[src/rtl/ctrl_data_rx.sv]
// Receiving sink for the ctrl/data valid-ready stream: DEPTH-entry FIFO decoupling,
// packet counting on delivered LAST beats, and a sticky upstream protocol checker.
module ctrl_data_rx #(
  parameter int CTRL_BITS = 8,
  parameter int DATA_BITS = 32,
  parameter int DEPTH     = 4,
  parameter int CNT_BITS  = 16
) (
  input  logic                       clk,
  input  logic                       rst_n,
  input  logic [CTRL_BITS-1:0]       s__ctrl,
  input  logic [DATA_BITS-1:0]       s__data,
  input  logic                       s__valid,
  output logic                       s__ready,
  output logic [CTRL_BITS-1:0]       m__ctrl,
  output logic [DATA_BITS-1:0]       m__data,
  output logic                       m__valid,
  input  logic                       m__ready,
  output logic [$clog2(DEPTH):0]     level,
  output logic [CNT_BITS-1:0]        pkt_cnt,
  output logic                       proto_err,
  input  logic                       clr_err
);

  localparam int PW = $clog2(DEPTH);
  localparam int LW = PW + 1;
  localparam logic [LW-1:0] FULL_LVL = LW'(DEPTH);

  typedef enum logic {ST_IDLE, ST_STALL} state_t;

  logic [CTRL_BITS-1:0] mem_ctrl [DEPTH];
  logic [DATA_BITS-1:0] mem_data [DEPTH];
  logic [PW-1:0]        wr_ptr;
  logic [PW-1:0]        rd_ptr;
  logic                 push;
  logic                 pop;

  state_t               state_q;
  state_t               state_d;
  logic                 capture;
  logic                 err_set;
  logic [CTRL_BITS-1:0] held_ctrl;
  logic [DATA_BITS-1:0] held_data;

  // Ready/valid derive only from registered occupancy, so there is no s__ -> m__
  // or m__ready -> s__ready combinational path.
  assign s__ready = (level != FULL_LVL);
  assign m__valid = (level != '0);
  assign push     = s__valid & s__ready;
  assign pop      = m__valid & m__ready;
  assign m__ctrl  = mem_ctrl[rd_ptr];
  assign m__data  = mem_data[rd_ptr];

  // ---- storage write stage (data path, not reset) ----
  always_ff @(posedge clk) begin
    if (push) begin
      mem_ctrl[wr_ptr] <= s__ctrl;
      mem_data[wr_ptr] <= s__data;
    end
    if (capture) begin
      held_ctrl <= s__ctrl;
      held_data <= s__data;
    end
  end

  // ---- control state: pointers, occupancy, counters ----
  // DEPTH is a power of two, so natural pointer overflow is the modulo wrap.
  always_ff @(posedge clk or negedge rst_n) begin
    if (!rst_n) begin
      wr_ptr    <= '0;
      rd_ptr    <= '0;
      level     <= '0;
      pkt_cnt   <= '0;
      state_q   <= ST_IDLE;
      proto_err <= 1'b0;
    end else begin
      if (push) wr_ptr <= wr_ptr + 1'b1;
      if (pop)  rd_ptr <= rd_ptr + 1'b1;
      case ({push, pop})
        2'b10:   level <= level + 1'b1;
        2'b01:   level <= level - 1'b1;
        default: level <= level;
      endcase
      if (pop && m__ctrl[0]) pkt_cnt <= pkt_cnt + 1'b1;
      state_q <= state_d;
      if (err_set)      proto_err <= 1'b1;
      else if (clr_err) proto_err <= 1'b0;
    end
  end

  // A stalled beat must stay valid and stable until it is accepted.
  always_comb begin
    state_d = state_q;
    capture = 1'b0;
    err_set = 1'b0;
    case (state_q)
      ST_IDLE: begin
        if (s__valid && !s__ready) begin
          state_d = ST_STALL;
          capture = 1'b1;
        end
      end
      ST_STALL: begin
        if (!s__valid || (s__ctrl != held_ctrl) || (s__data != held_data)) begin
          err_set = 1'b1;
          state_d = ST_IDLE;
        end else if (s__ready) begin
          state_d = ST_IDLE;
        end
      end
      default: state_d = ST_IDLE;
    endcase
  end

endmodule

[config.mk]
export PLATFORM = asap7
export DESIGN_NAME = ctrl_data_rx
export DESIGN_NICKNAME = d
export VERILOG_FILES = /design/src/rtl/ctrl_data_rx.sv
export SDC_FILE = /design/constraint.sdc
export NUM_CORES = 1
export LEC_CHECK = 0
export BUFFER_PORTS_ARGS = -buffer_cell BUFx2_ASAP7_75t_R
export CAP_MARGIN = 20
export CORE_UTILIZATION = 50
export CORNER = BC
export CTS_BUF_LIST = BUFx16f_ASAP7_75t_R
export DETAILED_ROUTE_END_ITERATION = 8
export GPL_TIMING_DRIVEN = 0
export PLACE_DENSITY = 0.71
export SETUP_SLACK_MARGIN = 2.0
export SLEW_MARGIN = 20
export SYNTH_ARGS = -nofsm -noshare
export SYNTH_HDL_FRONTEND = slang
export SYNTH_SLANG_ARGS = --single-unit
[constraint.sdc]
# times in ps, capacitances in fF
create_clock -name clk -period 220 [get_ports clk]
set_input_delay 0 -clock clk [delete_from_list [all_inputs] [get_ports clk]]
set_output_delay 0 -clock clk [all_outputs]
set_load 2 [all_outputs]
# [After elaboration in Yosys (flattened, before gate mapping)]
# Memories as Yosys holds them, arrays and structs flattened.
# Cells that the tools add are included.
[classes] add_sub_neg=5 multipliers=0 div_mod_pow=0 order_cmp=0 eq_ne=5 shift=0 mux=12 bitwise_logic=3 n_reduce_logical=9
[ops] operator="32-bit != test" count=1
[ops] operator="16-bit by 1-bit adder with 16-bit output, second input constant" count=1
[ops] operator="1-bit 2-to-1 mux" count=10
[ops] operator="8-bit != test" count=1
[ops] operator="3-bit case mux with 2 select lines" count=1
[ops] operator="2-bit by 1-bit adder with 2-bit output, second input constant" count=2
[ops] operator="2-bit nonzero test" count=2
[ops] operator="3-bit by 1-bit adder with 3-bit output, second input constant" count=1
[ops] operator="3-bit != test, second input constant" count=1
[ops] operator="3-bit nonzero test" count=1
[ops] operator="3-bit by 1-bit subtractor with 3-bit output, second input constant" count=1
[ops] operator="1-bit AND" count=2
[ops] operator="2-bit by 1-bit == test with 1-bit output, second input constant" count=1
[ops] operator="2-bit == test, second input constant" count=1
[ops] operator="1-bit logical AND" count=2
[ops] operator="1-bit zero test" count=2
[ops] operator="1-bit logical OR" count=2
[ops] operator="1-bit case mux with 2 select lines" count=1
[ops] operator="1-bit NOT" count=1
[totals] ff_bits=65 latch_bits=0 mem_bits_rw=160 romBits=0 inputBits=45 output_inout_bits=62 word_cells=44 n_memories=2
[memory_table] memory="mem_data" depth=4 word_bits=32 rd=1 rd_ports_with_merged_regs=0 wr=1 line="32" text="logic [DATA_BITS-1:0] mem_data [DEPTH];"
[memory_table] memory="mem_ctrl" depth=4 word_bits=8 rd=1 rd_ports_with_merged_regs=0 wr=1 line="31" text="logic [CTRL_BITS-1:0] mem_ctrl [DEPTH];"

# [Depth between registers and ports, before layout]
# Gate-level depths: netlist of the first run.
[depth] word_depth=6 depth_mapped=8 mapped_depth_nobuf=5

# [Least setup slack after synthesis of the first run]
# Ideal clock, no wire load.
[synth_path] path_kind="register to register" startpoint="register level[2]" endpoint="register pkt_cnt[6]" arrival_ps=175.2 required_time_ps=204.6 setup_slack_ps=29.4 stages_incl_launch_ff=7 synth_period_minus_slack_ps=190.6 path_cell_list="DFFASRHQNx1 > NAND3x2 > NAND2x2 > AO211x2 > BUFx6f > OR5x1 > XNOR2x1"
[synth_between] elab_chain_cells=3
[synth_lines] item="start: declaration" line="19" text="output logic [$clog2(DEPTH):0] level,"
[synth_lines] item="start signal: assignment" line="80" text="2'b10: level <= level + 1'b1;"
[synth_lines] item="start signal: assignment" line="81" text="2'b01: level <= level - 1'b1;"
[synth_lines] item="start signal: assignment" line="82" text="default: level <= level;"
[synth_lines] item="3-bit nonzero test" line="48" text="assign m__valid = (level != '0);"
[synth_lines] item="net m__valid" line="17" text="output logic m__valid,"
[synth_lines] item="1-bit AND" line="50" text="assign pop = m__valid & m__ready;"
[synth_lines] item="1-bit logical AND" line="84" text="if (pop && m__ctrl[0]) pkt_cnt <= pkt_cnt + 1'b1;"
[synth_lines] item="end signal: assignment" line="84"
[synth_lines] item="end: declaration" line="20" text="output logic [CNT_BITS-1:0] pkt_cnt,"
# The timed path passes the listed nets, and every way through them passes these cells.
# A chain may end at the register's enable or synchronous reset.

# [Worst setup path after layout of the first run]
[layout_path] startpoint="register rd_ptr[1]" endpoint="output m__data[10]"
[layout_between] elab_chain_cells=1
[layout_lines] item="start: declaration" line="34" text="logic [PW-1:0] rd_ptr;"
[layout_lines] item="start signal: assignment" line="78" text="if (pop) rd_ptr <= rd_ptr + 1'b1;"
[layout_lines] item="memory read 4 x 32 bit"
[layout_lines] item="end: declaration" line="16" text="output logic [DATA_BITS-1:0] m__data,"
# Every way passes these cells.

==> results.yml, run 1 <==
logic_synthesis:
  synthCells: 1124
  ys_seq_area_share_pct: 44.99
  synth_warnings: 1
  async_reset_ff_share_pct: 11.11
  synthesis.area_sq_um: 150.7
  syn_avg_cell_area_sq_um: 0.1341
  ys_seq_elements: 225
  synthDistinctLibCells: 33
  synth_ff_type: "DFFHQNx1"
cells_and_area:
  final_common_cell: "BUFx2"
  nets: 1501
  seq_area_sq_um: 67.80
  n_antenna_cell: 0
  fillers: 1567
  layout_common_cells: "286 x BUFx2, 241 x AO21x1, 202 x NOR2x1, 200 x DFFHQNx1, 70 x INVx1"
  drive_gt1_share_pct: 37.94
  fin_util_pct: 61.87
  area_growth_syn_to_layout_pct: 22.97
  multi_input_area_sq_um: 73.70
pwr:
  powerDensity_nw_per_um2: 51620
  peakVddDrop_mv: 12.53
  power.leakage_nw: 112.9
clocking:
  cts_root_buf: "BUFx16f"
  ctsLongestPathBuffers: 3
  h-tree-depth: 1
  clock_sinks: 225
  path_clk_slew_ps: 14
  numCtsBuffers: 14
  tritoncts: "done"
  worstSkewPairLatency_ps: 56
worst_setup_path:
  worstPathArrival_ps: 219
  startpoint: "rd_ptr[1]"
  cp_max_fo: 10
  r2r_slack_ps: 7
  r2r_cells: 8
  path_class: "reg2out"
  timing.rr.start: "level[1]"
  start_kind: "flop"
  timing.rr.end: "mem_data[2][28]"
  crit_end: "m__data[10]"
  required_ps: 220
  crit_path_end_kind: "output port"
route:
  dr_wl_m3_mm: 1.653
  vias_per_cell: 6.874
  drt_first_pass_iters: 3
  wirelength_mm: 3.416
  wire_per_inst_um: 2.147
  wl_m2_mm: 1.361
  drt-initial-drc-count: 177
  wl_m4_um: 305
  num_vias: 10940
  drtAntennaViolNets: 0
  drc_errors: 0
placement:
  port_buffers: 102
  dp_slack_ps: 14.44
  hpwlAfterDp_mm: 2.210
  routabilityCongestion: 0.5625
timing:
  final.setup.worst_slack_ps: 1.448
  finalSetupViolations: 0
  period_share_pct: 99.34
  relSlewSlack_pct: 71.58
  rsz0062_at_grt: "true"
  maxSlewViolCount: 0
  min_period_ps: 218.6
  tightest_slew_ps: 90.95
  fmax_ghz: 4.576
  hold_viol_final: 0
  finClkSkew_ps: 8.162
die:
  initial_core_util_pct: 50.31
  core_area_sq_um: 299.5
  io_pins: 107
  std_cell_rows: 64
  dieArea_sq_um: 374.8
  dieHeight_um: 19.36
  die_w_um: 19.36
global_route:
  first_global_vias: 9958
  grt_max_degree: 26
  grt_pass1_wl_mm: 5.207
  track_usage_pct: 11.03
  grt-ovfl-total: 0
run_status:
  status: "complete, no violations"
worst_hold_path:
  holdCritPathClass: "in2async"
flow_run:
  maxCapViolCount: 0
[cell families (layout without fill, tap and decap cells)]
| group | count (synthesis) | after routing | synth area share [%] |
|---|---|---|---|
| xor+xnor | 51 | 51 | 5.486 |
| flops | 225 | 225 | 44.99 |
| compound gates | 338 | 338 | 21.70 |
| other cells | 1 | 25 | 0.02902 |
| simple gates | 362 | 362 | 21.72 |
| buf+inv | 147 | 462 | 6.076 |
[per-layer routing]
layer  vias to the layer above  global-route usage (%)  share of wire [%]
M6                           0                       0                  0
M3                         610                   22.81                 48
M2                        5894                   26.94                 40
M1                        4341                       -                  -
M4                          91                   1.878                8.9
M5                           0                   1.851                2.8
M7                           -                       0                  0
[state kept, by name (all words and copies together), names as in the netlist]
name and flops:
mem_data 128, held_data 32, mem_ctrl 32, pkt_cnt 16, held_ctrl 8, level 3
rd_ptr 2, wr_ptr 2, proto_err 1, state_q 1
[final cells by class]
class | instances | share of cell area, %
plain buffers | 77 | 4.327
clock buffers | 16 | 2.769
clock inverters | 7 | 0.3619
inverters | 70 | 1.668
multi-input cells | 751 | 39.77
flip-flops and latches | 225 | 36.59
well taps | 128 | 2.014
tie cells | 25 | 0.5901
repair buffers | 292 | 11.91
[power breakdown]
group	leakage, nW	internal (mW)	switching, mW
clock	5.55	0.679	0.579
sequential	33.7	2.92	0.621
combinational	73.7	2.68	2.08
total	113	6.28	3.28
[critical path, cell delays in order (launching register included)]
cell	delay [ps]
DFFASRHQNx1	50
BUFx6f	21
BUFx12f	18
BUFx12f	15
OA211x2	23
AO21x1	16
BUFx3	14
[worst min-delay path by stage]
stage / start / endpoint / slack, ps / depth (start not counted)
floorplan: rst_n / level[0] / -17 / 0
global placement: rst_n / pkt_cnt[12] / 15 / 1
detailed placement: rst_n / pkt_cnt[8] / 15 / 1
CTS: clr_err / proto_err / 1 / 6
global route: rst_n / pkt_cnt[8] / 2 / 5
finish: rst_n / pkt_cnt[8] / 1 / 5
[synth_stat cells (all sizes together) (10+ instances only)]
| cell | instances | area share [%] |
|---|---|---|
| AND3 | 10 | 0.58 |
| AND5 | 11 | 0.85 |
| AO21 | 241 | 14 |
| BUF | 77 | 4.0 |
| DFFASRHQN | 25 | 6.3 |
| DFFHQN | 200 | 39 |
| INV | 70 | 2.0 |
| NAND2 | 52 | 3.1 |
| NOR2 | 202 | 12 |
| OA211 | 42 | 3.3 |
| OAI21 | 40 | 3.1 |
| OR2 | 50 | 2.9 |
| XNOR2 | 18 | 2.0 |
| XOR2 | 33 | 3.5 |
[per-stage QoR]
| stage | power [mW] | setup TNS, ps | instances | hold slack [ps] | cell area (sq um) |
|---|---|---|---|---|---|
| 2_1_floorplan | 7.020 | 0 | 1148 | -16.90 | 151.7 |
| 3_3_place_gp | 7.757 | 0 | 1378 | 15.29 | 162.9 |
| 3_5_place_dp | 7.790 | 0 | 1378 | 15.28 | 162.9 |
| 4_1_cts | 9.444 | 0 | 1581 | 1.216 | 183.4 |
| 5_1_grt | 9.856 | -30.67 | 1591 | 1.808 | 185.3 |
| 6_report | 9.566 | 0 | 1591 | 1.321 | 185.3 |
[timing repair]
action | in CTS | in global routing
pin swaps | 0 | 5
cloned | 3 | 0
setup endpoints to repair | 39 | 70
hold endpoints to repair | 235 | 0
hold buffers | 172 | 0
setup buffers | 5 | 11
gates resized for setup | 52 | 41
Power figures use the tool's default switching activity.
==> inputs of run 2 (changes only) <==
--- a/config.mk
+++ b/config.mk
@@ -7,6 +7,7 @@
 export LEC_CHECK = 0
 export BUFFER_PORTS_ARGS = -buffer_cell BUFx2_ASAP7_75t_R
 export CAP_MARGIN = 20
+export CORE_ASPECT_RATIO = 0.6
 export CORE_UTILIZATION = 50
 export CORNER = BC
 export CTS_BUF_LIST = BUFx16f_ASAP7_75t_R
==> constraint.sdc (replaced) <==
# times in ps, capacitances in fF
create_clock -name clk -period 230 [get_ports clk]
set_input_delay 0 -clock clk [delete_from_list [all_inputs] [get_ports clk]]
set_output_delay 0 -clock clk [all_outputs]
set_load 2 [all_outputs]
==> run 2 against run 1 <==
Compared with the run above: critical path depth fell by 1; sequential power fell by 4%; flip-flop and latch count did not move; critical path type unchanged; critical endpoint is now m__data[11]; largest cell class unchanged.
==> results.yml, run 2 (synthesis results as in run 1) <==
clocking:
  worstSkewPairLatency_ps: 54
  ctsLongestPathBuffers: 3
  numCtsBuffers: 13
  path_clk_slew_ps: 19
  cts_root_buf: "BUFx16f"
  tritoncts: "done"
  clock_sinks: 225
  h-tree-depth: 1
global_route:
  track_usage_pct: 11.17
  grt_max_degree: 28
  grt_pass1_wl_mm: 5.366
  grt-ovfl-total: 0
  first_global_vias: 9959
timing:
  min_period_ps: 225.0
  finClkSkew_ps: 5.755
  setup_tns_ps: 0
  fmax_ghz: 4.445
  relSlewSlack_pct: 72.60
  maxSlewViolCount: 0
  rsz0062_at_grt: "true"
  period_share_pct: 97.81
  finalSetupViolations: 0
  hold_viol_final: 0
  tightest_slew_ps: 87.69
worst_hold_path:
  hold_path_startpoint: "s__data[20]"
  holdCritPathClass: "in2reg"
flow_run:
  maxCapViolCount: 0
cells_and_area:
  n_antenna_cell: 0
  seq_area_sq_um: 67.80
  final_common_cell: "BUFx2"
  layout_common_cells: "307 x BUFx2, 241 x AO21x1, 202 x NOR2x1, 200 x DFFHQNx1, 68 x INVx1"
  reg_top3: "mem_data (128), held_data (32), mem_ctrl (32)"
  drive_gt1_share_pct: 37.56
  multi_input_area_sq_um: 73.70
  fin_util_pct: 61.50
  fillers: 1565
  nets: 1489
  area_growth_syn_to_layout_pct: 20.70
  largest_reg_flops: 128
  top_register: "mem_data"
die:
  initial_core_util_pct: 50.95
  dieArea_sq_um: 377.1
  core_area_sq_um: 295.8
  std_cell_rows: 49
  dieHeight_um: 15.45
  io_pins: 107
  die_w_um: 24.41
placement:
  port_buffers: 102
  routabilityCongestion: 0.5848
  hpwlAfterDp_mm: 2.342
worst_setup_path:
  start_kind: "flop"
  worstPathArrival_ps: 225
  path_class: "reg2out"
  timing.rr.start: "rd_ptr[0]"
  cp_max_fo: 10
  required_ps: 230
  startpoint: "rd_ptr[0]"
  crit_path_end_kind: "output port"
route:
  drt_first_pass_iters: 4
  drc_errors: 0
  vias_per_cell: 7.207
  drt-initial-drc-count: 216
  wire_per_inst_um: 2.291
  drtAntennaViolNets: 0
  num_vias: 11160
  wirelength_mm: 3.548
pwr:
  peakVddDrop_mv: 10.88
  power.leakage_nw: 110.1
  powerDensity_nw_per_um2: 49380
run_status:
  status: "complete, no violations"
-- run 2: critical path: stages (launching register included) --
cell and delay (ps):
DFFASRHQNx1 56, INVx2 22, BUFx2 28, OA211x2 32
AO21x1 17, BUFx2 15
-- run 2: cell type report --
cell class,instances,share of cell area [%]
multi-input combinational,751,40.52
sequential,225,37.27
timing repair buffer,281,11.39
buffer,77,3.936
clock buffer,14,2.469
inverter,70,1.699
tap,98,1.571
tie,25,0.6012
clock inverter,8,0.5450
-- run 2: worst paths after layout --
check / end / slack (ps) / cells after the start
worst max-delay path: m__data[11] / 5 / 5
worst min-delay path: mem_data[0][20] / 2 / 5
worst max register to register: pkt_cnt[11] / 11 / 6
worst min register to register: pkt_cnt[9] / 49 / 2
max in group asynchronous: pkt_cnt[15] / 202 / 5
min in group asynchronous: pkt_cnt[6] / 2 / 5
-- run 2: per-layer routing --
| metal | vias up | GRT usage [%] | wire [um] |
|---|---|---|---|
| M1 | 4316 | - | - |
| M2 | 6094 | 31.02 | 1533 |
| M3 | 655 | 19.69 | 1510 |
| M4 | 98 | 2.207 | 403 |
| M5 | 0 | 2.011 | 101 |
| M6 | 0 | 0 | 0 |
| M7 | - | 0 | 0 |
-- run 2: timing repair --
| action | CTS | global route |
|---|---|---|
| hold endpoints to repair | 235 | 0 |
| hold buffers | 173 | 0 |
| endpoints found under the setup margin | 39 | 38 |
| resized for setup | 24 | 22 |
| setup buffers | 1 | 3 |
| cloned | 1 | 1 |
-- run 2: where the power goes --
part / internal, mW / leakage (nW) / total, mW / switching [mW]
Clock: 0.585 / 5.23 / 1.15 / 0.569
Combinational: 2.45 / 71.2 / 4.44 / 1.98
Sequential: 2.79 / 33.7 / 3.39 / 0.601
-- run 2: metrics by stage --
step           area [sq um]  hold WS (ps)  power, mW  std cells  setup slack (ps)
6_report              181.9         2.084      8.982       1549             5.032
5_1_grt               181.9         1.472      9.252       1549            -1.670
4_1_cts               180.8        0.6111      8.881       1545             1.510
3_5_place_dp          162.0         15.84      7.476       1348             16.93
3_3_place_gp          162.0         15.41      7.448       1348             17.92
2_1_floorplan         151.7        -16.90      6.715       1148             39.38
==> inputs of run 3 (changes only) <==
--- a/config.mk
+++ b/config.mk
@@ -7,12 +7,10 @@
 export LEC_CHECK = 0
 export BUFFER_PORTS_ARGS = -buffer_cell BUFx2_ASAP7_75t_R
 export CAP_MARGIN = 20
-export CORE_ASPECT_RATIO = 0.6
 export CORE_UTILIZATION = 50
 export CORNER = BC
 export CTS_BUF_LIST = BUFx16f_ASAP7_75t_R
 export DETAILED_ROUTE_END_ITERATION = 8
-export GPL_TIMING_DRIVEN = 0
 export PLACE_DENSITY = 0.71
 export SETUP_SLACK_MARGIN = 2.0
 export SLEW_MARGIN = 20
==> run 3 against run 2 <==
Compared with the run above: combinational power decreased by 4%; non-clock buffer count decreased by 42; clock power about the same; count of clock-buffer cells in the layout increased by 1; critical path type unchanged.
==> results.yml, run 3 (synthesis results as in run 1) <==
die:
  die_w_um: 19.36
  dieArea_sq_um: 374.8
  std_cell_rows: 64
  io_pins: 107
  dieHeight_um: 19.36
  core_area_sq_um: 299.5
  initial_core_util_pct: 50.31
placement:
  dp_slack_ps: 21.81
  dpl_cell_area_sq_um: 160.5
  hpwlAfterDp_mm: 1.883
  port_buffers: 106
  routabilityCongestion: 0.5487
cells_and_area:
  layout_common_cells: "279 x BUFx2, 241 x AO21x1, 202 x NOR2x1, 200 x DFFHQNx1, 71 x INVx1"
  final_common_cell: "BUFx2"
  nets: 1448
  area_growth_syn_to_layout_pct: 19.88
  fillers: 1530
  fin_area_sq_um: 180.7
  multi_input_area_sq_um: 74.15
  reg_top3: "mem_data (128), held_data (32), mem_ctrl (32)"
  largest_reg_flops: 128
  seq_area_sq_um: 67.80
  n_antenna_cell: 0
  drive_gt1_share_pct: 36.29
  top_register: "mem_data"
worst_setup_path:
  r2r_cells: 7
  path_class: "reg2out"
  cp_max_fo: 41
  startpoint: "rd_ptr[0]"
  start_kind: "flop"
  timing.rr.start: "level[2]"
  required_ps: 230
  crit_path_end_kind: "output port"
  worstPathArrival_ps: 222
route:
  wire_per_inst_um: 2.035
  drt-initial-drc-count: 255
  drt_first_pass_iters: 4
  vias_per_cell: 6.934
  drc_errors: 0
  num_vias: 10670
  wirelength_mm: 3.132
  drtAntennaViolNets: 0
timing:
  fmax_ghz: 4.504
  min_period_ps: 222.0
  maxSlewViolCount: 0
  hold_viol_final: 0
  final.setup.worst_slack_ps: 7.986
  finalSetupViolations: 0
  tightest_slew_ps: 88.97
  finClkSkew_ps: 5.067
  rsz0062_at_grt: "true"
  relSlewSlack_pct: 72.20
  setup_tns_ps: 0
  period_share_pct: 96.53
flow_run:
  maxCapViolCount: 0
global_route:
  grt_pass1_wl_mm: 4.868
  first_global_vias: 9874
  grt-ovfl-total: 0
  grt_max_degree: 58
  track_usage_pct: 10.04
run_status:
  status: "complete, no violations"
pwr:
  power.leakage_nw: 108.7
  powerDensity_nw_per_um2: 48870
  peakVddDrop_mv: 11.09
  p_total_mw: 8.830
clocking:
  numCtsBuffers: 14
  tritoncts: "done"
  h-tree-depth: 1
  clock_sinks: 225
  cts_root_buf: "BUFx16f"
  path_clk_slew_ps: 14
  ctsLongestPathBuffers: 3
  worstSkewPairLatency_ps: 55
worst_hold_path:
  holdCritPathClass: "in2async"
==> run 3: cell count changes in the layout (fill, tap and decap cells not counted), sizes merged <==
cell     previous run  this run
CKINVDC             1         2
BUF               372       331
==> run 3: what timing repair did <==
| item | 4_1_cts | 5_1_grt |
|---|---|---|
| endpoints found under the hold margin | 235 | 0 |
| setup endpoints to repair | 39 | 33 |
| pin swaps | 0 | 5 |
| cloned | 1 | 1 |
| resized for setup | 12 | 11 |
| setup buffers | 2 | 3 |
| hold buffers | 173 | 0 |
==> run 3: final timing paths <==
| check | slack, ps | end |
|---|---|---|
| setup / recovery | 8 | m__data[24] |
| hold / removal | 3 | pkt_cnt[10] |
| setup reg to reg | 10 | held_ctrl[2] |
| hold reg to reg | 48 | pkt_cnt[9] |
| max in group asynchronous | 202 | wr_ptr[1] |
| min in group clk | 4 | held_data[16] |
==> run 3: cell type report <==
type	count	area share, %
clock buffers	15	2.663
well taps	128	2.066
clock inverters	9	0.6053
multi-input cells	751	41.05
inverters	70	1.703
repair buffers	316	13.78
flip-flops and latches	225	37.53
tie cells	25	0.6053
==> run 3: metrics by stage <==
stage               hold slack [ps]  cells  utilization (%)
floorplan                    -16.90   1148                -
global placement              14.98   1335            53.58
detailed placement            15.60   1335            53.58
CTS                           2.998   1535            59.95
global route                  3.839   1539            60.31
finish                        2.599   1539            60.31
==> run 3: power breakdown <==
part / internal (mW) / total [mW] / switching (mW) / leakage, nW
clock: 0.618 / 1.18 / 0.558 / 5.40
sequential: 2.79 / 3.40 / 0.608 / 33.7
combinational: 2.36 / 4.25 / 1.89 / 69.6
==> run 3: critical path, cell delays in order (launching register included) <==
cell and delay [ps]:
DFFASRHQNx1 47, INVx1 14, BUFx6f 24, OA211x2 39, AO21x1 18, BUFx2 17
==> run 3: layer usage <==
metal	part of all wire, %	track usage [%]	vias to the layer above	routed length, um
M7	0	0	-	0
M6	0	0	0	0
M5	2.1	1.541	0	66
M4	9.6	1.793	86	300
M3	49	21.25	538	1537
M2	39	23.99	5812	1227
M1	-	-	4235	-
